The PDK used here is IHP SG13G2 with a modified .lib file: the timing, capacitance and power values were changed, while the .lef, .gds and wire RC files are unchanged. All results below are for the modified .lib, and differ from what the original PDK gives.

## config.mk

```make
export PLATFORM = ihp-sg13g2
export DESIGN_NAME = mem_port_arbiter
export DESIGN_NICKNAME = d
export VERILOG_FILES = /design/src/rtl/mem_port_arbiter.sv
export SDC_FILE = /design/constraint.sdc
export NUM_CORES = 1
export LEC_CHECK = 0
export BUFFER_PORTS_ARGS = -buffer_cell sg13g2_buf_2
export CAP_MARGIN = 20
export CORE_AREA = 24 24 270 273
export CTS_CLUSTER_SIZE = 5
export DETAILED_ROUTE_END_ITERATION = 16
export DIE_AREA = 0 0 294 297
export LIB_FILES = /design/modified/sg13g2_stdcell_typ_1p20V_25C.lib
export PLACE_DENSITY_LB_ADDON = 0.05
export SYNTH_ARGS = -nofsm -noshare
export SYNTH_HDL_FRONTEND = slang
export SYNTH_SLANG_ARGS = --single-unit
```

## constraint.sdc

```tcl
create_clock -name clk -period 2.1 [get_ports clk]
set_input_delay 0.315 -clock clk [delete_from_list [all_inputs] [get_ports clk]]
set_output_delay 0.315 -clock clk [all_outputs]
set_load 0.005 [all_outputs]
```

## src/rtl/mem_port_arbiter.sv

```systemverilog
`default_nettype none
// +----------------------------------------------------------------------------+
// | mem_port_arbiter: round-robin sharing of one physical-memory port between  |
// | the fetch cache (A) and the memory-stage cache (B).  Rev 1.0               |
// +----------------------------------------------------------------------------+
module mem_port_arbiter #(
  parameter int ADDR_W = 16,
  parameter int LINE_W = 128,
  parameter int CNT_W  = 16
) (
  input  logic              clk,
  input  logic              rst_n,
  input  logic              a_read,
  input  logic              a_write,
  input  logic [ADDR_W-1:0] a_address,
  input  logic [LINE_W-1:0] a_wdata,
  output logic              a_resp,
  output logic [LINE_W-1:0] a_rdata,
  input  logic              b_read,
  input  logic              b_write,
  input  logic [ADDR_W-1:0] b_address,
  input  logic [LINE_W-1:0] b_wdata,
  output logic              b_resp,
  output logic [LINE_W-1:0] b_rdata,
  output logic              pmem_read,
  output logic              pmem_write,
  output logic [ADDR_W-1:0] pmem_address,
  output logic [LINE_W-1:0] pmem_wdata,
  input  logic              pmem_resp,
  input  logic [LINE_W-1:0] pmem_rdata,
  output logic [CNT_W-1:0]  a_grants,
  output logic [CNT_W-1:0]  b_grants
);

  typedef enum logic [1:0] {
    S_IDLE    = 2'd0,
    S_SERVE_A = 2'd1,
    S_SERVE_B = 2'd2
  } state_t;

  localparam logic [CNT_W-1:0] C_CNT_MAX = '1;

  state_t           state_q, state_d;
  logic             last_b_q, last_b_d;
  logic [CNT_W-1:0] a_grants_q, a_grants_d;
  logic [CNT_W-1:0] b_grants_q, b_grants_d;
  logic             w_req_a, w_req_b;

  assign w_req_a = a_read | a_write;
  assign w_req_b = b_read | b_write;

  always_ff @(posedge clk) begin
    if (!rst_n) begin
      state_q    <= S_IDLE;
      last_b_q   <= 1'b0;
      a_grants_q <= '0;
      b_grants_q <= '0;
    end else begin
      state_q    <= state_d;
      last_b_q   <= last_b_d;
      a_grants_q <= a_grants_d;
      b_grants_q <= b_grants_d;
    end
  end

  always_comb begin
    state_d      = state_q;
    last_b_d     = last_b_q;
    a_grants_d   = a_grants_q;
    b_grants_d   = b_grants_q;
    pmem_read    = 1'b0;
    pmem_write   = 1'b0;
    pmem_address = '0;
    pmem_wdata   = '0;
    a_resp       = 1'b0;
    b_resp       = 1'b0;
    a_rdata      = '0;
    b_rdata      = '0;

    case (state_q)
      S_IDLE: begin
        // On a tie the port that did not win last time is granted.
        if (w_req_a && (!w_req_b || last_b_q)) begin
          state_d  = S_SERVE_A;
          last_b_d = 1'b0;
          if (a_grants_q != C_CNT_MAX) a_grants_d = a_grants_q + CNT_W'(1);
        end else if (w_req_b) begin
          state_d  = S_SERVE_B;
          last_b_d = 1'b1;
          if (b_grants_q != C_CNT_MAX) b_grants_d = b_grants_q + CNT_W'(1);
        end
      end

      S_SERVE_A: begin
        pmem_write   = a_write;
        pmem_read    = a_read & ~a_write;
        pmem_address = a_address;
        pmem_wdata   = a_wdata;
        if (!w_req_a) begin
          state_d = S_IDLE;
        end else if (pmem_resp) begin
          a_resp  = 1'b1;
          a_rdata = pmem_rdata;
          state_d = S_IDLE;
        end
      end

      S_SERVE_B: begin
        pmem_write   = b_write;
        pmem_read    = b_read & ~b_write;
        pmem_address = b_address;
        pmem_wdata   = b_wdata;
        if (!w_req_b) begin
          state_d = S_IDLE;
        end else if (pmem_resp) begin
          b_resp  = 1'b1;
          b_rdata = pmem_rdata;
          state_d = S_IDLE;
        end
      end

      default: state_d = S_IDLE;
    endcase
  end

  assign a_grants = a_grants_q;
  assign b_grants = b_grants_q;

endmodule
`default_nettype wire
```

## ihp-sg13g2_excerpts/config.mk

```make
# Excerpt of ihp-sg13g2/config.mk
# The design's config.mk overrides what is set with ?=.
export DONT_USE_CELLS += \
sg13g2_lgcp_1 \
sg13g2_sighold \
sg13g2_slgcp_1 \
sg13g2_dfrbp_2
export IO_PLACER_V ?= Metal2
export IO_PLACER_H ?= Metal3
export MIN_ROUTING_LAYER    ?= Metal2
export MAX_ROUTING_LAYER    ?= Metal5
```

## ihp-sg13g2_excerpts/tech.lef

```lef
# Excerpt of ihp-sg13g2/lef/sg13g2_tech.lef
LAYER Metal1
  TYPE ROUTING ;
  DIRECTION HORIZONTAL ;
  PITCH 0.42 ;
  WIDTH 0.16 ;
END Metal1
LAYER Metal2
  TYPE ROUTING ;
  DIRECTION VERTICAL ;
  PITCH 0.48 ;
  WIDTH 0.20 ;
END Metal2
LAYER Metal3
  TYPE ROUTING ;
  DIRECTION HORIZONTAL ;
  PITCH 0.42 ;
  WIDTH 0.20 ;
END Metal3
LAYER Metal4
  TYPE ROUTING ;
  DIRECTION VERTICAL ;
  PITCH 0.48 ;
  WIDTH 0.20 ;
END Metal4
LAYER Metal5
  TYPE ROUTING ;
  DIRECTION HORIZONTAL ;
  PITCH 0.42 ;
  WIDTH 0.20 ;
END Metal5
# Excerpt of ihp-sg13g2/lef/sg13g2_stdcell.lef
SITE CoreSite
  CLASS CORE ;
  SIZE 0.48 BY 3.78 ;
END CoreSite
```

## ihp-sg13g2_excerpts/setRC.tcl

```tcl
# Excerpt of ihp-sg13g2/setRC.tcl
# kohm/um and pF/um, for estimates until the routed wires are extracted.
set_layer_rc -layer Metal2 -resistance 2.53519E-03 -capacitance 1.69121E-04
set_layer_rc -layer Metal3 -resistance 1.54329E-03 -capacitance 1.82832E-04
set_layer_rc -layer Metal4 -resistance 6.31424E-04 -capacitance 1.66454E-04
set_layer_rc -layer Metal5 -resistance 6.84051E-04 -capacitance 8.57431E-05
set_wire_rc -signal -resistance 2.07259E-03 -capacitance 1.73072E-04
set_wire_rc -clock -resistance 2.48603E-03 -capacitance 1.44812E-04
```

## ihp-sg13g2_excerpts/modified/cells.lib

```liberty
/* Modified .lib (not the original IHP SG13G2 values) */
/* An excerpt, not the whole library; the values are the modified ones that the flow read. Cells:
   for some kinds of gate, the type with the most total area after synthesis of the first run. Some
   cells of the worst setup path after layout of the first run are included. Delay tables are given
   for some arcs of that path, cut to the rows and columns near its slews and loads. Further tables
   are examples, with their first few index points only. Other cells, attributes and tables are
   omitted. */
/* /design/modified/sg13g2_stdcell_typ_1p20V_25C.lib (modified) */
library (sg13g2_stdcell_typ_1p20V_25C) {
  delay_model : table_lookup;
  capacitive_load_unit (1,pf);
  leakage_power_unit : "1pW";
  time_unit : "1ns";
  voltage_unit : "1V";
  nom_voltage : 1.2;
  power_lut_template (POWER_7x7ds1) {
    variable_1 : input_transition_time;
    variable_2 : total_output_net_capacitance;
  }
  lu_table_template (TIMING_DELAY_7x7ds1) {
    variable_1 : input_net_transition;
    variable_2 : total_output_net_capacitance;
  }
  power_lut_template (passive_POWER_7x1ds1) {
    variable_1 : input_transition_time;
  }
  cell (sg13g2_a22oi_1) {
    area : 10.8486;
    cell_leakage_power : 138.865;
    pin (Y) {
      direction : "output";
      function : "!((A1*A2)+(B1*B2))";
      timing () {
        related_pin : "A1";
        timing_sense : negative_unate;
        timing_type : combinational;
        cell_rise (TIMING_DELAY_7x7ds1) {
          index_1 ("0.0186, 0.0966");
          index_2 ("0.001, 0.0234");
          values ( \
            "0.0319044, 0.109474", \
            "0.0483965, 0.129125" \
          );
        }
      }
      internal_power () {
        related_pin : "B2";
        rise_power (POWER_7x7ds1) {
          index_1 ("0.0186, 0.0966");
          index_2 ("0.001, 0.0234");
          values ( \
            "0.00245076, 0.00268218", \
            "0.00219997, 0.00246803" \
          );
        }
      }
    }
    pin (A1) {
      direction : "input";
      capacitance : 0.00397262;
    }
    pin (A2) {
      direction : "input";
      capacitance : 0.00396248;
    }
    pin (B1) {
      direction : "input";
      capacitance : 0.00388847;
    }
    pin (B2) {
      direction : "input";
      capacitance : 0.0038597;
    }
  }
  cell (sg13g2_and2_1) {
    area : 9.072;
    cell_leakage_power : 114.216;
    pin (X) {
      direction : "output";
      function : "(A*B)";
      timing () {
        related_pin : "B";
        timing_sense : positive_unate;
        timing_type : combinational;
        cell_rise (TIMING_DELAY_7x7ds1) {
          index_1 ("0.0966, 0.174");
          index_2 ("0.001, 0.0234, 0.039");
          values ( \
            "0.0702296, 0.118276, 0.148391", \
            "0.0847734, 0.133646, 0.163801" \
          );
        }
      }
      internal_power () {
        related_pin : "B";
        rise_power (POWER_7x7ds1) {
          index_1 ("0.0186, 0.0966, 0.174");
          index_2 ("0.001, 0.0234, 0.039");
          values ( \
            "0.00524454, 0.00551466, 0.00551624", \
            "0.00507908, 0.00532089, 0.00538554", \
            "0.00504894, 0.0052505, 0.00527384" \
          );
        }
      }
    }
    pin (A) {
      direction : "input";
      capacitance : 0.00292394;
    }
    pin (B) {
      direction : "input";
      capacitance : 0.00291654;
    }
  }
  cell (sg13g2_buf_1) {
    area : 7.2576;
    pin (X) {
      direction : "output";
      function : "A";
      timing () {
        related_pin : "A";
        timing_sense : positive_unate;
        timing_type : combinational;
        cell_rise (TIMING_DELAY_7x7ds1) {
          index_1 ("0.0186, 0.0966, 0.174");
          index_2 ("0.001, 0.0234, 0.039, 0.0648");
          values ( \
            "0.053677, 0.12454, 0.171602, 0.249285", \
            "0.0896122, 0.161166, 0.208305, 0.285865", \
            "0.112091, 0.184441, 0.23149, 0.309181" \
          );
        }
      }
    }
    pin (A) {
      direction : "input";
      capacitance : 0.00217285;
    }
  }
  cell (sg13g2_buf_2) {
    area : 9.072;
    cell_leakage_power : 110.742;
    pin (X) {
      direction : "output";
      function : "A";
    }
    pin (A) {
      direction : "input";
      capacitance : 0.00251449;
    }
  }
  cell (sg13g2_dfrbpq_1) {
    area : 48.9888;
    cell_leakage_power : 285.889;
    pin (Q) {
      direction : "output";
      function : "IQ";
      timing () {
        related_pin : "CLK";
        timing_sense : non_unate;
        timing_type : rising_edge;
        cell_rise (TIMING_DELAY_7x7ds1) {
          index_1 ("0.0186, 0.0966");
          index_2 ("0.0234, 0.039, 0.0648, 0.108");
          values ( \
            "0.206047, 0.246331, 0.31317, 0.424344", \
            "0.241523, 0.281915, 0.348421, 0.459668" \
          );
        }
      }
    }
    pin (CLK) {
      direction : "input";
      capacitance : 0.00276968;
      internal_power () {
        rise_power (passive_POWER_7x1ds1) {
          index_1 ("0.0186, 0.0966, 0.174");
          values ( \
            "0.00618621, 0.00596988, 0.00598466" \
          );
        }
      }
    }
    pin (D) {
      direction : "input";
      capacitance : 0.00141962;
    }
    pin (RESET_B) {
      direction : "input";
      capacitance : 0.00508666;
    }
    ff (IQ,IQN) {
      clear : "RESET_B'";
      clocked_on : "CLK";
      next_state : "D";
    }
  }
  cell (sg13g2_inv_1) {
    area : 5.4432;
    cell_leakage_power : 47.8824;
    pin (Y) {
      direction : "output";
      function : "!(A)";
      timing () {
        related_pin : "A";
        timing_sense : negative_unate;
        timing_type : combinational;
        cell_rise (TIMING_DELAY_7x7ds1) {
          index_1 ("0.0186, 0.0966");
          index_2 ("0.001, 0.0234");
          values ( \
            "0.0199478, 0.08235", \
            "0.0386384, 0.123558" \
          );
        }
      }
    }
    pin (A) {
      direction : "input";
      capacitance : 0.00324022;
    }
  }
  cell (sg13g2_mux2_1) {
    area : 18.144;
    cell_leakage_power : 224.168;
    pin (X) {
      direction : "output";
      function : "(!S*A0)+(S*A1)";
      timing () {
        related_pin : "A0";
        timing_sense : positive_unate;
        timing_type : combinational;
        cell_rise (TIMING_DELAY_7x7ds1) {
          index_1 ("0.0186, 0.0966, 0.174");
          index_2 ("0.001, 0.0234, 0.039");
          values ( \
            "0.0832059, 0.157582, 0.204333", \
            "0.120608, 0.195335, 0.242187", \
            "0.14606, 0.221728, 0.26873" \
          );
        }
      }
    }
    pin (A0) {
      direction : "input";
      capacitance : 0.00269713;
    }
    pin (A1) {
      direction : "input";
      capacitance : 0.00279807;
    }
    pin (S) {
      direction : "input";
      capacitance : 0.0048988;
    }
  }
  cell (sg13g2_nand2_1) {
    area : 7.2576;
    pin (Y) {
      direction : "output";
      function : "!(A*B)";
      timing () {
        related_pin : "A";
        timing_sense : negative_unate;
        timing_type : combinational;
        cell_fall (TIMING_DELAY_7x7ds1) {
          index_1 ("0.0966, 0.174");
          index_2 ("0.001, 0.0234, 0.039");
          values ( \
            "0.0439329, 0.137447, 0.191047", \
            "0.0545913, 0.166994, 0.224258" \
          );
        }
      }
    }
    pin (A) {
      direction : "input";
      capacitance : 0.00300137;
    }
    pin (B) {
      direction : "input";
      capacitance : 0.00309724;
    }
  }
  cell (sg13g2_nand4_1) {
    area : 10.8864;
    cell_leakage_power : 86.0775;
    pin (Y) {
      direction : "output";
      function : "!(A*B*C*D)";
    }
    pin (A) {
      direction : "input";
      capacitance : 0.00298587;
    }
    pin (B) {
      direction : "input";
      capacitance : 0.00313075;
    }
    pin (C) {
      direction : "input";
      capacitance : 0.00315023;
    }
    pin (D) {
      direction : "input";
      capacitance : 0.00311931;
    }
  }
  cell (sg13g2_nor2_1) {
    area : 7.2576;
    cell_leakage_power : 65.5096;
    pin (Y) {
      direction : "output";
      function : "!(A+B)";
    }
    pin (A) {
      direction : "input";
      capacitance : 0.00370963;
    }
    pin (B) {
      direction : "input";
      capacitance : 0.00356125;
    }
  }
  cell (sg13g2_nor3_2) {
    area : 16.3296;
    pin (Y) {
      direction : "output";
      function : "!(A+B+C)";
      timing () {
        related_pin : "C";
        timing_sense : negative_unate;
        timing_type : combinational;
        cell_rise (TIMING_DELAY_7x7ds1) {
          index_1 ("0.0186, 0.0966");
          index_2 ("0.001, 0.0468");
          values ( \
            "0.0504647, 0.276343", \
            "0.0757849, 0.308295" \
          );
        }
      }
    }
    pin (A) {
      direction : "input";
      capacitance : 0.00702682;
    }
    pin (B) {
      direction : "input";
      capacitance : 0.0070172;
    }
    pin (C) {
      direction : "input";
      capacitance : 0.00679766;
    }
  }
  cell (sg13g2_o21ai_1) {
    area : 9.072;
    cell_leakage_power : 121.574;
    pin (Y) {
      direction : "output";
      function : "!((A1+A2)*B1)";
      timing () {
        related_pin : "A1";
        timing_sense : negative_unate;
        timing_type : combinational;
        cell_rise (TIMING_DELAY_7x7ds1) {
          index_1 ("0.0186, 0.0966, 0.174");
          index_2 ("0.001, 0.0234, 0.039");
          values ( \
            "0.0407733, 0.136412, 0.2019", \
            "0.0581625, 0.15618, 0.22184", \
            "0.0694692, 0.173097, 0.238997" \
          );
        }
      }
    }
    pin (A1) {
      direction : "input";
      capacitance : 0.00330412;
    }
    pin (A2) {
      direction : "input";
      capacitance : 0.00327379;
    }
    pin (B1) {
      direction : "input";
      capacitance : 0.00314544;
    }
  }
  cell (sg13g2_or2_1) {
    area : 9.072;
    cell_leakage_power : 96.5118;
    pin (X) {
      direction : "output";
      function : "(A+B)";
      timing () {
        related_pin : "A";
        timing_sense : positive_unate;
        timing_type : combinational;
        cell_rise (TIMING_DELAY_7x7ds1) {
          index_1 ("0.0186, 0.0966, 0.174");
          index_2 ("0.001, 0.0234");
          values ( \
            "0.0445297, 0.0966494", \
            "0.073889, 0.126422", \
            "0.0928226, 0.146043" \
          );
        }
      }
    }
    pin (A) {
      direction : "input";
      capacitance : 0.00227125;
    }
    pin (B) {
      direction : "input";
      capacitance : 0.00211335;
    }
  }
  cell (sg13g2_tiehi) {
    area : 7.2576;
    cell_leakage_power : 50.5175;
    pin (L_HI) {
      direction : "output";
      function : "1";
    }
  }
  cell (sg13g2_xor2_1) {
    area : 14.5152;
    cell_leakage_power : 166.335;
    pin (X) {
      direction : "output";
      function : "(A^B)";
      timing () {
        related_pin : "A";
        timing_sense : non_unate;
        timing_type : combinational;
        cell_rise (TIMING_DELAY_7x7ds1) {
          index_1 ("0.0186, 0.0966");
          index_2 ("0.001, 0.0234, 0.039");
          values ( \
            "0.0387593, 0.12584, 0.185482", \
            "0.0576441, 0.147686, 0.207522" \
          );
        }
      }
    }
    pin (A) {
      direction : "input";
      capacitance : 0.00683687;
    }
    pin (B) {
      direction : "input";
      capacitance : 0.00611138;
    }
  }
}
```

(results with the modified .lib)
Yosys cells after proc, flatten, opt, wreduce, memory -nomap -nowiden
Index checks and enable logic that the tools add are counted.
W data, S select, Z words.
{"block": "word_totals", "rom_bits": 0, "input_bits": 423, "wordCells": 48, "latch_bits": 0, "register_bits": 35, "output_inout_bits": 436, "mem_bits_rw": 0, "mem_count": 0}
{"block": "op_classes", "n_div": 0, "n_mux": 22, "n_bitwise": 7, "n_mul": 0, "n_shift": 0, "addsub": 2, "n_reduce_logical": 8, "n_lt_le_gt_ge": 0, "n_eq_ne": 5}
{"cell": "$mux W128", "count": 5}
{"cell": "$pmux W128 S2", "count": 1}
{"cell": "$add A16 B1 Y16 const B", "count": 2}
{"cell": "$ne A16 B16 Y1 const B", "count": 2}
{"cell": "$pmux W16 S2", "count": 1}
{"cell": "$mux W2", "count": 5}
{"cell": "$mux W1", "count": 7}
{"cell": "$pmux W2 S3", "count": 1}
{"cell": "$pmux W1 S2", "count": 2}
{"cell": "$reduce_and A4 Y1", "count": 1}
{"cell": "$ne A3 B3 Y1 const B", "count": 1}
{"cell": "$not A1 Y1", "count": 3}
{"cell": "$reduce_and A3 Y1", "count": 1}
{"cell": "$and A1 B1 Y1", "count": 2}
{"cell": "$eq A2 B1 Y1 const B", "count": 1}
{"cell": "$eq A2 B2 Y1 const B", "count": 1}
{"cell": "$logic_not A2 Y1", "count": 1}
{"cell": "$or A1 B1 Y1", "count": 2}
{"cell": "$reduce_and A2 Y1", "count": 1}
{"cell": "$reduce_bool A2 Y1", "count": 1}
{"cell": "$logic_and A1 B1 Y1", "count": 1}
{"cell": "$logic_not A1 Y1", "count": 1}
{"cell": "$logic_or A1 B1 Y1", "count": 1}

Longest topological paths before layout
Gate-level depths: netlist of the first run.
{"block": "depth", "word_depth": 6, "mapped_depth": 8, "depth_no_buf": 5}

Least setup slack after synthesis of the first run
OpenSTA, ideal clock, no wires.
{"block": "synth_timing", "kind": "input to register", "start": "input b_write", "end": "register a_grants_q[3] (netlist: a_grants[3])", "path_buffers": 2, "t_arrival_ps": 1072, "path_slack_ps": 914, "required_ps": 1986, "cell_stages": 7, "path_cell_list": "or2_1 -> buf_4 -> a221oi_1 -> buf_8 -> o21ai_1 -> nor3_1 -> mux2_1"}
{"block": "synth_between", "elab_chain_cells": 5}
{"item": "start, declared", "line": "20", "rtl": "input logic b_write,"}
{"item": "$or A1 B1 Y1", "line": "50", "rtl": "assign w_req_b = b_read | b_write;"}
{"item": "$logic_not A1 Y1"}
{"item": "$logic_or A1 B1 Y1", "line": "83", "rtl": "if (w_req_a && (!w_req_b || last_b_q)) begin"}
{"item": "$logic_and A1 B1 Y1", "line": "83"}
{"item": "$reduce_and A3 Y1 (no line)"}
{"item": "end signal, assigned", "line": "61", "rtl": "a_grants_q <= a_grants_d;"}
{"item": "end, declared", "line": "45", "rtl": "logic [CNT_W-1:0] a_grants_q, a_grants_d;"}
No other way between the ends.
A chain may end at the register's enable or synchronous reset.

Worst setup path after layout of the first run
{"block": "layout_timing", "start": "register state_q[0]", "end": "output a_rdata[66]"}
{"block": "layout_between", "elab_chain_cells": 2}
{"item": "start, declared", "line": "43", "rtl": "state_t state_q, state_d;"}
{"item": "start signal, assigned", "line": "59", "rtl": "state_q <= state_d;"}
{"item": "$eq A2 B1 Y1", "line": "80", "rtl": "case (state_q)"}
{"item": "$mux W128", "line": "80"}
{"item": "end, declared", "line": "18", "rtl": "output logic [LINE_W-1:0] a_rdata,"}
No other way between the ends.

The excerpt's cells in the synthesized netlist of the first run
{"cell_type": "and2_1", "count": 269, "total_area_um2": 2440.4}
{"cell_type": "dfrbpq_1", "count": 35, "total_area_um2": 1714.6}
{"cell_type": "a22oi_1", "count": 145, "total_area_um2": 1573.0}
{"cell_type": "inv_1", "count": 158, "total_area_um2": 860.0}
{"cell_type": "buf_2", "count": 39, "total_area_um2": 353.8}
{"cell_type": "buf_1", "count": 29, "total_area_um2": 210.5}
{"cell_type": "nor2_1", "count": 25, "total_area_um2": 181.4}
{"cell_type": "nand4_1", "count": 14, "total_area_um2": 152.4}
{"cell_type": "xor2_1", "count": 9, "total_area_um2": 130.6}
{"cell_type": "nand2_1", "count": 17, "total_area_um2": 123.4}
{"cell_type": "o21ai_1", "count": 9, "total_area_um2": 81.6}
{"cell_type": "mux2_1", "count": 4, "total_area_um2": 72.6}
{"cell_type": "nor3_2", "count": 3, "total_area_um2": 49.0}
{"cell_type": "or2_1", "count": 3, "total_area_um2": 27.2}
{"cell_type": "tiehi", "count": 1, "total_area_um2": 7.3}
{"cell_type": "other types (18)", "count": 80, "total_area_um2": 921.7}
{"cell_type": "total", "count": 840, "total_area_um2": 8899.6}

Slew, load and delay along the final worst setup path of the first run
Extracted parasitics: loads include the wires, and delays are computed at the effective capacitance, not at the whole load.
{"block": "layout_path_start", "kind": "register to output", "launch_clock_arrival_ns": 0.1854}
{"cell_type": "dfrbpq_1", "pins": "CLK -> Q", "edge_in_out": "rise -> rise", "wire_delay_in_ns": 0.0000, "in_slew_ns": 0.0305, "fanout": 8, "output_load_pF": 0.0407, "cell_delay_ns": 0.2559, "out_arrival_ns": 0.4413}
{"cell_type": "nand2_1", "pins": "A -> Y", "edge_in_out": "rise -> fall", "wire_delay_in_ns": 0.0005, "in_slew_ns": 0.1580, "fanout": 2, "output_load_pF": 0.0107, "cell_delay_ns": 0.0995, "out_arrival_ns": 0.5413}
{"cell_type": "nor3_2", "pins": "C -> Y", "edge_in_out": "fall -> rise", "wire_delay_in_ns": 0.0001, "in_slew_ns": 0.0773, "fanout": 2, "output_load_pF": 0.0124, "cell_delay_ns": 0.1270, "out_arrival_ns": 0.6684}
{"cell_type": "buf_2", "pins": "A -> X", "edge_in_out": "rise -> rise", "wire_delay_in_ns": 0.0003, "in_slew_ns": 0.1266, "fanout": 6, "output_load_pF": 0.0338, "cell_delay_ns": 0.1662, "out_arrival_ns": 0.8349}
{"cell_type": "buf_1", "pins": "A -> X", "edge_in_out": "rise -> rise", "wire_delay_in_ns": 0.0003, "in_slew_ns": 0.0862, "fanout": 2, "output_load_pF": 0.0068, "cell_delay_ns": 0.1032, "out_arrival_ns": 0.9384}
{"cell_type": "buf_1", "pins": "A -> X", "edge_in_out": "rise -> rise", "wire_delay_in_ns": 0.0000, "in_slew_ns": 0.0416, "fanout": 8, "output_load_pF": 0.0355, "cell_delay_ns": 0.1714, "out_arrival_ns": 1.1099}
{"cell_type": "buf_1", "pins": "A -> X", "edge_in_out": "rise -> rise", "wire_delay_in_ns": 0.0008, "in_slew_ns": 0.1620, "fanout": 8, "output_load_pF": 0.0345, "cell_delay_ns": 0.2140, "out_arrival_ns": 1.3246}
{"cell_type": "and2_1", "pins": "B -> X", "edge_in_out": "rise -> rise", "wire_delay_in_ns": 0.0006, "in_slew_ns": 0.1583, "fanout": 1, "output_load_pF": 0.0042, "cell_delay_ns": 0.0888, "out_arrival_ns": 1.4140}
{"cell_type": "buf_2", "pins": "A -> X", "edge_in_out": "rise -> rise", "wire_delay_in_ns": 0.0000, "in_slew_ns": 0.0232, "fanout": 1, "output_load_pF": 0.0172, "cell_delay_ns": 0.0897, "out_arrival_ns": 1.5037}
{"block": "layout_capture", "t_arrival_ns": 1.5041, "required_ns": 1.7850, "path_slack_ns": 0.2809}

(results with the modified .lib)
==> impl_results.rst, run 1 <==
.. list-table::
   :header-rows: 1

   * - Metric
     - Value
   * - Largest vdd supply drop
     - 5.91 mV
   * - Wire length after detailed routing
     - 85900 um
   * - Setup fix buffers added after clock tree synthesis
     - 0
   * - Final count of negative-setup-slack endpoints
     - 0
   * - Buffer and inverter count on the worst path
     - 5
   * - Longest Clk Path Bufs
     - 2
   * - Ports placed on the boundary
     - 859
   * - Die ar.
     - 87300 um^2
   * - Remaining antenna violation count
     - 0
   * - Share of the yosys chip area belonging to registers
     - 19.3%
   * - Die height
     - 297 um
   * - Leakage power
     - 2.33 uW
   * - Non-Filler Cell Area, Final
     - 17500 um^2
   * - Number of vias per cell
     - 5.40
   * - Number of port buffers
     - 858
   * - Starting density of the core
     - 14.7%
   * - Share of cells above drive strength 1
     - 50.0%
   * - Maximum fanout encountered on the critical timing path
     - 8
   * - Final-stage net count
     - 2209
   * - Cell depth of the worst setup path
     - 8
   * - Maximum capacitance violations
     - 0
   * - Clock Pin Slew Worst Setup and Hold Paths
     - 30 ps
   * - Largest stage delay, worst path
     - 260 ps
   * - Number of buffers inserted for hold repair after clock tree synthesis
     - 0
   * - Kind of capture point of the worst setup path
     - output port
   * - DR WL/cell
     - 47.9 um
   * - RSZ-0062 raised after global routing
     - false
   * - Well tap count
     - 0
   * - Arrival time reported for the critical path endpoint
     - 1500 ps
   * - Final core utilization
     - 29.0%
   * - Area growth from synthesis to final layout
     - 96.3%
   * - Number of cells on the worst hold path
     - 2
   * - # DRC
     - 0
   * - Total power per unit cell area
     - 126 nW/um^2
   * - Status
     - completed
   * - Time the worst path needs with I/O delays and setup
     - 1820 ps
   * - Cell Area, Synth
     - 8910 um^2
   * - Number of detailed-route iterations in the first pass
     - 5
   * - Transition time at the pin with the least slew margin
     - 365 ps
   * - Pins Over Slew Limit
     - 0
   * - Total overflow reported by the global router
     - 0
   * - Crit path max-delay cell type
     - sg13g2_dfrbpq_1
   * - Via count of the first global-routing pass
     - 9745
   * - Crit share post-route
     - 86.6%
   * - GP Congestion
     - 0.744
   * - Vias
     - 9687
   * - Worst hold path type
     - flip-flop to flip-flop
   * - Drt initial violations
     - 660
   * - Setup CP Type
     - flip-flop to output port
   * - TritonCTS clock tree
     - built
   * - Buffer type at the clock tree root
     - sg13g2_buf_8
   * - Overall global routing resource usage
     - 12.3%
   * - Number of filler instances in the final layout
     - 4465
   * - Total clock buffers created by CTS
     - 9
   * - Post-detailed-placement cell area
     - 17200 um^2
   * - CP Data Required Time
     - 1780 ps
   * - Initial antenna violation count
     - 5
   * - Die boundary width
     - 294 um
   * - Global-route wire length before repair
     - 107000 um
   * - Area used by multi-input combinational logic
     - 5610 um^2
   * - Number of clock sinks
     - 35
   * - Post-layout power
     - 2200 uW
   * - Total Negative Setup Slacks
     - 0 ps
   * - Half-perimeter wire length after placement
     - 80200 um
   * - Cell with the most instances on the worst path
     - sg13g2_buf_1
   * - Number of endpoints with negative hold slack in the final report
     - 0
   * - Row cnt
     - 65
   * - Largest net degree at the start of global routing
     - 9
   * - Sequential cell area
     - 1710 um^2
   * - Worst max-slew margin expressed relative to the limit
     - 85.4%
   * - Worst-case reg-to-reg path depth
     - 5
   * - Number of max-fanout violations in the final report
     - 0
   * - Core outline area
     - 60400 um^2
   * - Clock latency on the worst-skew pair
     - 190 ps
   * - Unique cell type count in the Yosys netlist
     - 33
   * - Cells along the critical path
     - nand2_1, nor3_2, buf_2, buf_1, buf_1, buf_1, and2_1, buf_2
   * - Achievable frequency
     - 0.550 GHz
   * - Total of warnings raised by yosys
     - 1
   * - Clock tree skew after final layout
     - 3.93 ps
   * - Syn Area/Cell
     - 10.6 um^2
   * - Critical path's top delay family
     - buffers and inverters
   * - Register bit count reported by yosys
     - 35
   * - Quantity of gates resized following cts
     - 0
   * - Cells after Synth
     - 840
   * - Crit path launch type
     - flip-flop
   * - Htree depth
     - 3
## registers in the layout (all words and copies together) (netlist names)
register	flops
a_grants	16
b_grants	16
state_q	2
last_b_q	1
## cells in the final DEF, fill, tap and decap left out, types with 5 or more instances in the layout
| master | Yosys | final |
|---|---|---|
| sg13g2_a22oi_1 | 145 | 145 |
| sg13g2_tiehi | 1 | 35 |
| sg13g2_xor2_1 | 9 | 9 |
| sg13g2_buf_8 | 4 | 15 |
| sg13g2_and2_1 | 269 | 269 |
| sg13g2_dfrbpq_1 | 35 | 35 |
| sg13g2_and3_1 | 6 | 6 |
| sg13g2_a21oi_1 | 16 | 16 |
| sg13g2_o21ai_1 | 9 | 9 |
| sg13g2_and4_1 | 5 | 5 |
| sg13g2_inv_1 | 158 | 163 |
| sg13g2_nor2_1 | 25 | 25 |
| sg13g2_nand3_1 | 13 | 13 |
| sg13g2_nor3_1 | 11 | 11 |
| sg13g2_nand4_1 | 14 | 14 |
| sg13g2_buf_1 | 29 | 97 |
| sg13g2_buf_2 | 39 | 872 |
| sg13g2_nand2_1 | 17 | 17 |
## through the flow
stage	setup WS [ps]	hold slack, ps	std cells
global placement	381	269	1774
floorplan	914	250	874
CTS	248	281	1789
global route	108	301	1793
finish	281	273	1793
detailed placement	305	271	1775
## where the power goes
part / total, uW / internal (uW) / switching [uW]
logic: 1240 / 458 / 777
registers: 539 / 519 / 19.6
clock network: 422 / 211 / 208
total: 2200 / 1190 / 1000
## worst reg2reg max path, stage by stage (launching register included)
cell and delay, ps:
sg13g2_dfrbpq_1 240, sg13g2_nand4_1 340, sg13g2_nor3_2 360, sg13g2_and3_1 160, sg13g2_nand2b_1 50, sg13g2_a221oi_1 90
## cell usage after synthesis (all sizes together)
cell type  number  area (um^2)
xnor2           2         29.0
nand2b          3         27.2
nor4            3         43.5
nor3           14          149
a21o            1         12.7
and3            6         76.2
or4             1         14.5
nand3b          3         38.1
o21ai           9         81.6
nand2          17          123
a221oi          2         29.0
mux2            4         72.6
nand4          14          152
a22oi         145         1570
xor2            9          131
tiehi           1         7.26
buf            76          717
nor2           26          192
nor2b           3         27.2
dfrbpq         35         1710
nand3          13          118
inv           158          860
and4            5         72.6
and2          269         2440
or3             2         25.4
a21oi          16          145
or2             3         27.2
## cell families (layout without fill, tap and decap cells)
| logic type | Yosys count | count (layout) | share of synthesized area (%) |
|---|---|---|---|
| buf+inv | 234 | 1149 | 17.7 |
| other cells | 1 | 39 | 0.0815 |
| compound gates | 173 | 173 | 20.7 |
| xor+xnor | 11 | 11 | 1.79 |
| flops | 35 | 35 | 19.3 |
| simple gates | 382 | 382 | 39.6 |
| mux | 4 | 4 | 0.815 |
## routing by layer
layer	up-vias	GRT usage (%)	routed length, um
Metal1	4613	-	-
Metal2	4699	26.9	39800
Metal3	323	19.5	39000
Metal4	52	2.36	5390
Metal5	-	1.07	1670
## final timing paths
kind	startpoint	end	slack, ps
worst min register to register	b_grants[5]	b_grants[5]	270
worst max register to register	b_grants[0]	b_grants[14]	740
worst max-delay path	state_q[0]	a_rdata[66]	280
worst min-delay path	b_grants[5]	b_grants[5]	270
## cell type report
cell class                 count  share of cell area, %
antenna                        4                  0.125
clock buffer                   9                   1.21
clock inverter                 5                  0.156
inverter                     158                   4.92
multi-input combinational    570                   32.1
sequential                    35                   9.81
tie                           35                   1.45
timing repair buffer         977                   50.3
Power figures use the tool's default switching activity.
==> run 2, diff against run 1 <==
--- a/config.mk
+++ b/config.mk
@@ -5,12 +5,15 @@
 export SDC_FILE = /design/constraint.sdc
 export NUM_CORES = 1
 export LEC_CHECK = 0
+export ABC_AREA = 1
 export BUFFER_PORTS_ARGS = -buffer_cell sg13g2_buf_2
 export CAP_MARGIN = 20
-export CORE_AREA = 24 24 270 273
+export CELL_PAD_IN_SITES_DETAIL_PLACEMENT = 1
+export CELL_PAD_IN_SITES_GLOBAL_PLACEMENT = 1
+export CORE_AREA = 24 24 272 275
 export CTS_CLUSTER_SIZE = 5
 export DETAILED_ROUTE_END_ITERATION = 16
-export DIE_AREA = 0 0 294 297
+export DIE_AREA = 0 0 296 299
 export LIB_FILES = /design/modified/sg13g2_stdcell_typ_1p20V_25C.lib
 export PLACE_DENSITY_LB_ADDON = 0.05
 export SYNTH_ARGS = -nofsm -noshare
(results with the modified .lib)
==> run 2 against run 1 <==
Against the previous run: synthesized area up 18%; combinational power rose by 9%; routed wire length rose by 6.3%; flip-flop and latch count is the same.
==> impl_results.rst, run 2 <==
.. list-table::
   :header-rows: 1

   * - Metric
     - Value
   * - RSZ-0062 raised after global routing
     - false
   * - Commonest cells after routing, fill and taps aside
     - sg13g2_buf_2 (867), sg13g2_inv_1 (442), sg13g2_nand2_1 (431)
   * - Wire length after detailed routing
     - 91300 um (+6.3%)
   * - CP Data Required Time
     - 1780 ps (about the same)
   * - Crit path launch type
     - input pin
   * - Die height
     - 299 um (+0.67%)
   * - Buffer type at the clock tree root
     - sg13g2_buf_8
   * - Syn Area/Cell
     - 8.32 um^2 (-22%)
   * - Number of port buffers
     - 858 (unchanged)
   * - Number of endpoints with negative hold slack in the final report
     - 0 (unchanged)
   * - Die boundary width
     - 296 um (+0.68%)
   * - Part of the power in combinational logic
     - 58.5% (+2.2 points)
   * - Crit share post-route
     - 93.3% (+6.6 points)
   * - Vias
     - 11215 (+16%)
   * - Dominant cell by count in the synthesized netlist
     - sg13g2_inv_1
   * - Maximum capacitance violations
     - 0 (unchanged)
   * - Well tap count
     - 0 (unchanged)
   * - Status
     - completed
   * - Number of vias per cell
     - 5.06 (-6.4%)
   * - Clock network fraction of design power
     - 18.0% (-1.2 points)
   * - Total power per unit cell area
     - 121 nW/um^2 (-3.6%)
   * - Total clock buffers created by CTS
     - 9 (unchanged)
   * - Area growth from synthesis to final layout
     - 81.8%
   * - Time the worst path needs with I/O delays and setup
     - 1960 ps (+139 ps)
   * - Arrival time reported for the critical path endpoint
     - 1640 ps (+140 ps)
   * - Half-perimeter wire length after placement
     - 85200 um (+6.3%)
   * - DR WL/cell
     - 41.2 um (-14%)
   * - Worst hold path type
     - flip-flop to flip-flop
   * - Htree depth
     - 3 (unchanged)
   * - Clock tree skew after final layout
     - 3.52 ps (-0.406 ps)
   * - Number of max-fanout violations in the final report
     - 0 (unchanged)
   * - Register bit count reported by yosys
     - 35 (unchanged)
   * - Post-layout power
     - 2320 uW (+5.5%)
   * - Transition time at the pin with the least slew margin
     - 395 ps (+30.2 ps)
   * - Via count of the first global-routing pass
     - 11140 (+14%)
   * - Initial antenna violation count
     - 2 (-3)
   * - Number of detailed-route iterations in the first pass
     - 4 (-1)
   * - Non-Filler Cell Area, Final
     - 19100 um^2 (+9.5%)
   * - Setup CP Type
     - input pin to output port
   * - Register share of total power
     - 23.5% (-1.0 points)
   * - Kind of capture point of the worst setup path
     - output port
   * - Clock Pin Slew Worst Setup and Hold Paths
     - 30 ps (about the same)
   * - Final count of negative-setup-slack endpoints
     - 0 (unchanged)
   * - Clock latency on the worst-skew pair
     - 190 ps (about the same)
   * - Biggest area consumer among synthesized cells
     - sg13g2_nand2_1
   * - Most used DFF post-synth
     - sg13g2_dfrbpq_1
   * - Overall global routing resource usage
     - 12.9% (+0.62 points)
   * - Leakage power
     - 2.09 uW (-10%)
   * - Core outline area
     - 60900 um^2 (+0.78%)
   * - GP Congestion
     - 0.778 (+4.6%)
   * - Starting density of the core
     - 17.3% (+2.6 points)
   * - Number of clock sinks
     - 35 (unchanged)
   * - Longest Clk Path Bufs
     - 2 (unchanged)
   * - Commonest cells in the synthesized netlist
     - sg13g2_inv_1 (437), sg13g2_nand2_1 (431), sg13g2_o21ai_1 (162)
   * - Row cnt
     - 65 (unchanged)
   * - Die ar.
     - 88500 um^2 (+1.4%)
   * - Drt initial violations
     - 603 (-8.6%)
   * - Remaining antenna violation count
     - 0 (unchanged)
   * - Worst Hold Slack
     - 265 ps (-7.40 ps)
   * - Achievable frequency
     - 0.511 GHz (-7.1%)
   * - Worst max-slew margin expressed relative to the limit
     - 84.2% (-1.2 points)
   * - Cell Area, Synth
     - 10500 um^2 (+18%)
   * - Fraction of post-synthesis cell area in the top cell type by area
     - 29.7% (+2.3 points)
   * - Total overflow reported by the global router
     - 0 (unchanged)
   * - Post-detailed-placement cell area
     - 18900 um^2 (+9.5%)
   * - Unique cell type count in the Yosys netlist
     - 27 (-18%)
   * - Reported net switching power
     - 1130 uW (+12%)
   * - Most common cell after layout, fill and taps aside
     - sg13g2_buf_2
   * - Maximum fanout encountered on the critical timing path
     - 8 (unchanged)
   * - Number of buffers inserted for hold repair after clock tree synthesis
     - 0 (unchanged)
   * - Ports placed on the boundary
     - 859 (unchanged)
   * - Power Internal
     - 1180 uW (-0.42%)
   * - Share of cells above drive strength 1
     - 40.3% (-9.7 points)
   * - Pins Over Slew Limit
     - 0 (unchanged)
   * - Cells after Synth
     - 1266 (+51%)
   * - # DRC
     - 0 (unchanged)
   * - Largest net degree at the start of global routing
     - 9 (unchanged)
   * - Total of warnings raised by yosys
     - 1 (unchanged)
   * - Top cells by area in the synthesized netlist
     - sg13g2_nand2_1 (30%), sg13g2_inv_1 (23%), sg13g2_dfrbpq_1 (16%)
   * - Number of filler instances in the final layout
     - 5192 (+16%)
   * - Final-stage net count
     - 2636 (+19%)
   * - Largest vdd supply drop
     - 2.19 mV (-63%)
   * - Global-route wire length before repair
     - 117000 um (+9.3%)
   * - Switching portion of total power
     - 48.8% (+3.0 points)
   * - Total Negative Setup Slacks
     - 0 ps (unchanged)
   * - Share of the yosys chip area belonging to registers
     - 16.3% (-3.0 points)
   * - TritonCTS clock tree
     - built
## run 2: cell families (layout without fill, tap and decap cells)
logic type	Yosys count	count (layout)	synth area share, %
other	1	36	0.0689
DFF	35	35	16.3
xor gates and xnor gates	11	11	1.52
and+or+nand+nor	508	508	36.6
AOI/OAI and AO/OA	200	200	17.4
buffers and inverters	511	1427	28.2
## run 2: layer usage
metal	global-route usage [%]	routed length (um)	part of all wire (%)	vias to the layer above
Metal1	-	-	-	5451
Metal2	31.1	46500	51	5526
Metal3	21.4	42500	47	236
Metal4	0.0484	2200	2.4	2
Metal5	0	15	0.016	-
## run 2: what timing repair did
item / 4_1_cts / 5_1_grt
setup buffers: 0 / 2
endpoints found under the setup margin: 0 / 47
resized for setup: 0 / 5
## run 2: critical path, cell delays in order
cell            delay [ps]
sg13g2_buf_2            70
sg13g2_nor2_1          140
sg13g2_nor4_1          220
sg13g2_buf_4           210
sg13g2_buf_1           140
sg13g2_buf_2           180
sg13g2_buf_1           160
sg13g2_nand2_1          60
sg13g2_inv_1            40
sg13g2_buf_2            90
## run 2: final timing paths
| path | depth (start not counted) | from | slack, ps | end |
|---|---|---|---|---|
| min reg2reg | 2 | last_b_q | 270 | last_b_q |
| min | 2 | last_b_q | 270 | last_b_q |
| max | 10 | b_write | 140 | b_rdata[83] |
| max reg2reg | 13 | b_grants[0] | 290 | b_grants[0] |
## run 2: metrics by stage
step,std cells,util [%],setup WS [ps]
finish,2217,31.4,142
global route,2216,31.4,5.28
CTS,2214,31.4,17.9
detailed placement,2200,31.0,33.3
global placement,2199,31.0,142
floorplan,1300,-,637
## run 2: final cells by class
class | instances | area, um^2 | area share (%)
Sequential cell | 35 | 1710 | 8.96
Tie cell | 35 | 254 | 1.33
Timing Repair Buffer | 976 | 8700 | 45.5
Clock buffer | 9 | 212 | 1.11
Clock inverter | 5 | 27.2 | 0.142
Inverter | 437 | 2380 | 12.4
Antenna cell | 1 | 5.44 | 0.0284
Multi-Input combinational cell | 719 | 5840 | 30.5
## run 2: power by group through the flow
stage	logic, uW	clock network [uW]	registers [uW]
detailed placement	1340	0	550
CTS	1350	428	545
global placement	1340	0	549
global route	1500	458	548
finish	1350	417	545
floorplan	474	0	541
==> run 3, diff against run 2 <==
==> constraint.sdc (replaced) <==
create_clock -name clk -period 2.1 [get_ports clk]
set_input_delay 0 -clock clk [delete_from_list [all_inputs] [get_ports clk]]
set_output_delay 0 -clock clk [all_outputs]
set_load 0.005 [all_outputs]
(results with the modified .lib)
==> run 3 against run 2 <==
Against the previous run: flip-flop and latch count unchanged; design area is 0.39% lower; setup slack better by 130 ps; global-route usage shrank 0.12 points; maximum frequency up 7.4%; core utilization down 0.12 points; register-to-register slack about the same; sequential share of layout area is essentially flat; critical endpoint is now a_grants[6]; highest routed layer unchanged.
==> impl_results.rst, run 3 (synthesis results as in run 2) <==
.. list-table::
   :header-rows: 1

   * - Metric
     - Value
   * - Starting density of the core
     - 17.3% (unchanged)
   * - Wire length after detailed routing
     - 90300 um (-1.0%)
   * - Number of max-fanout violations in the final report
     - 0 (unchanged)
   * - Buffer and inverter count on the worst path
     - 0 (-7)
   * - Total overflow reported by the global router
     - 0 (unchanged)
   * - Overall global routing resource usage
     - 12.8% (-0.12 points)
   * - Commonest cells after routing, fill and taps aside
     - sg13g2_buf_2 (860), sg13g2_inv_1 (442), sg13g2_nand2_1 (431)
   * - Via count of the first global-routing pass
     - 11205 (+0.58%)
   * - Die ar.
     - 88500 um^2 (unchanged)
   * - Half-perimeter wire length after placement
     - 84300 um (-1.1%)
   * - Crit path max-delay cell type
     - sg13g2_nand4_1
   * - RSZ-0062 raised after global routing
     - false
   * - Cell with the most instances on the worst path
     - sg13g2_nand4_1
   * - Die boundary width
     - 296 um (unchanged)
   * - Remaining antenna violation count
     - 0 (unchanged)
   * - Register share of total power
     - 23.8% (+0.3 points)
   * - Post-layout power
     - 2300 uW (-0.69%)
   * - Setup CP Type
     - flip-flop to flip-flop
   * - Total clock buffers created by CTS
     - 9 (unchanged)
   * - Longest Clk Path Bufs
     - 2 (unchanged)
   * - Row cnt
     - 65 (unchanged)
   * - Die height
     - 299 um (unchanged)
   * - Number of endpoints with negative hold slack in the final report
     - 0 (unchanged)
   * - Kind of capture point of the worst setup path
     - flip-flop
   * - Largest vdd supply drop
     - 1.88 mV (-14%)
   * - Number of detailed-route iterations in the first pass
     - 5 (+1)
   * - Drt initial violations
     - 712 (+18%)
   * - Worst-case reg-to-reg path depth
     - 10 (-3)
   * - Number of clock sinks
     - 35 (unchanged)
   * - Final count of negative-setup-slack endpoints
     - 0 (unchanged)
   * - Time the worst path needs with I/O delays and setup
     - 1820 ps (-135 ps)
   * - Cell depth of the worst setup path
     - 10 (unchanged)
   * - Clock tree skew after final layout
     - 3.40 ps (-0.121 ps)
   * - Post-Layout Cell Count
     - 2210 (-0.32%)
   * - Global-route wire length before repair
     - 117000 um (-0.50%)
   * - # DRC
     - 0 (unchanged)
   * - Number of port buffers
     - 858 (unchanged)
   * - Critical path's top delay family
     - simple AND/OR/NAND/NOR gates
   * - Part of the power in combinational logic
     - 58.2% (-0.3 points)
   * - Count of placed standard cells including taps
     - 2194 (-0.27%)
   * - Worst max-slew margin expressed relative to the limit
     - 85.8% (+1.6 points)
   * - Maximum fanout encountered on the critical timing path
     - 8 (unchanged)
   * - Arrival time reported for the critical path endpoint
     - 1900 ps (+260 ps)
   * - Pins Over Slew Limit
     - 0 (unchanged)
   * - Clock network fraction of design power
     - 18.0% (about the same)
   * - Power Internal
     - 1180 uW (-0.13%)
   * - Maximum capacitance violations
     - 0 (unchanged)
   * - Final-stage net count
     - 2629 (-0.27%)
   * - Largest net degree at the start of global routing
     - 9 (unchanged)
   * - Core outline area
     - 60900 um^2 (unchanged)
   * - Area growth from synthesis to final layout
     - 81.1%
   * - Well tap count
     - 0 (unchanged)
   * - Crit path launch type
     - flip-flop
   * - Worst hold path type
     - input pin to flip-flop
   * - Most common cell after layout, fill and taps aside
     - sg13g2_buf_2
   * - Buffer type at the clock tree root
     - sg13g2_buf_8
   * - Htree depth
     - 3 (unchanged)
   * - Status
     - completed
   * - Switching portion of total power
     - 48.5% (-0.29 points)
   * - DR WL/cell
     - 40.9 um (-0.71%)
   * - CP Data Required Time
     - 2180 ps (+400 ps)
   * - Cells along the critical path
     - nand3_1, nor2b_1, nand4_1, nor2_1, nand4_1, nor2b_1, nand4_1, o21ai_1, nand2_1, a21oi_1
   * - GP Congestion
     - 0.755 (-3.0%)
   * - Achievable frequency
     - 0.548 GHz (+7.4%)
   * - Total Negative Setup Slacks
     - 0 ps (unchanged)
   * - Transition time at the pin with the least slew margin
     - 356 ps (-39.2 ps)
   * - Number of cells on the worst hold path
     - 4 (+2)
   * - Final core utilization
     - 31.3% (-0.12 points)
   * - Clock latency on the worst-skew pair
     - 190 ps (about the same)
   * - TritonCTS clock tree
     - built
   * - Total power per unit cell area
     - 121 nW/um^2 (-0.30%)
   * - Largest stage delay, worst path
     - 330 ps (+110 ps)
   * - Ports placed on the boundary
     - 859 (unchanged)
   * - Initial antenna violation count
     - 2 (unchanged)
   * - Vias
     - 11145 (-0.62%)
   * - Number of filler instances in the final layout
     - 5183 (-0.17%)
   * - Clock Pin Slew Worst Setup and Hold Paths
     - 30 ps (about the same)
   * - Number of vias per cell
     - 5.04 (-0.31%)
   * - Share of cells above drive strength 1
     - 39.9% (-0.37 points)
   * - Crit share post-route
     - 86.8% (-6.4 points)
   * - Leakage power
     - 2.09 uW (+0.29%)
   * - Reported net switching power
     - 1120 uW (-1.3%)
[run 3: cell count changes in the layout (fill, tap and decap cells not counted)]
cell / before / now
sg13g2_buf_1: 104 / 106
sg13g2_buf_2: 867 / 860
sg13g2_buf_4: 4 / 0
sg13g2_buf_8: 10 / 11
sg13g2_dlygate4sd3_1: 0 / 1
sg13g2_nor3_1: 3 / 4
sg13g2_nor3_2: 1 / 0
[run 3: what timing repair did]
item,4_1_cts,5_1_grt
setup buffers,0,0
hold buffers,1,0
endpoints found under the hold margin,2,0
resized for setup,0,0
endpoints found under the setup margin,0,0
[run 3: power groups by stage]
| stage | Combinational, uW | Clock (uW) | Sequential, uW |
|---|---|---|---|
| 2_1_floorplan | 474 | 0 | 541 |
| 3_3_place_gp | 1330 | 0 | 549 |
| 3_5_place_dp | 1330 | 0 | 552 |
| 4_1_cts | 1340 | 428 | 546 |
| 5_1_grt | 1490 | 453 | 550 |
| 6_report | 1340 | 414 | 547 |
[run 3: layer usage]
metal | up-vias | GRT usage (%) | wire [um]
Metal1 | 5445 | - | -
Metal2 | 5469 | 30.0 | 45400
Metal3 | 219 | 21.5 | 42600
Metal4 | 12 | 0.247 | 2100
Metal5 | - | 0.150 | 251
[run 3: worst register-to-register path, stage delays in order, from the launching register on]
cell and delay [ps]:
sg13g2_dfrbpq_1 240, sg13g2_nand3_1 140, sg13g2_nor2b_1 130, sg13g2_nand4_1 120, sg13g2_nor2_1 160, sg13g2_nand4_1 170
sg13g2_nor2b_1 200, sg13g2_nand4_1 330, sg13g2_o21ai_1 130, sg13g2_nand2_1 60, sg13g2_a21oi_1 40
[run 3: path summary, 6_finish.rpt]
path                     from          end  slack [ps]
setup / recovery  a_grants[0]  a_grants[6]         280
hold / removal      pmem_resp   state_q[0]          80
setup reg to reg  a_grants[0]  a_grants[6]         280
hold reg to reg      last_b_q     last_b_q         260
[run 3: area by class of cell]
type	count	area (um^2)	area share [%]
multi-input combinational	719	5840	30.6
sequential	35	1710	8.99
timing repair buffer	969	8630	45.3
antenna	1	5.44	0.0286
tie	35	254	1.33
clock buffer	9	212	1.11
inverter	437	2380	12.5
clock inverter	5	27.2	0.143
[run 3: through the flow]
step	cell area [um^2]	hold slack (ps)	setup WS [ps]
CTS	19100	65.7	258
floorplan	10800	34.5	637
global placement	18800	187	336
detailed placement	18800	187	265
finish	19100	75.3	277
global route	19100	82.2	20.1
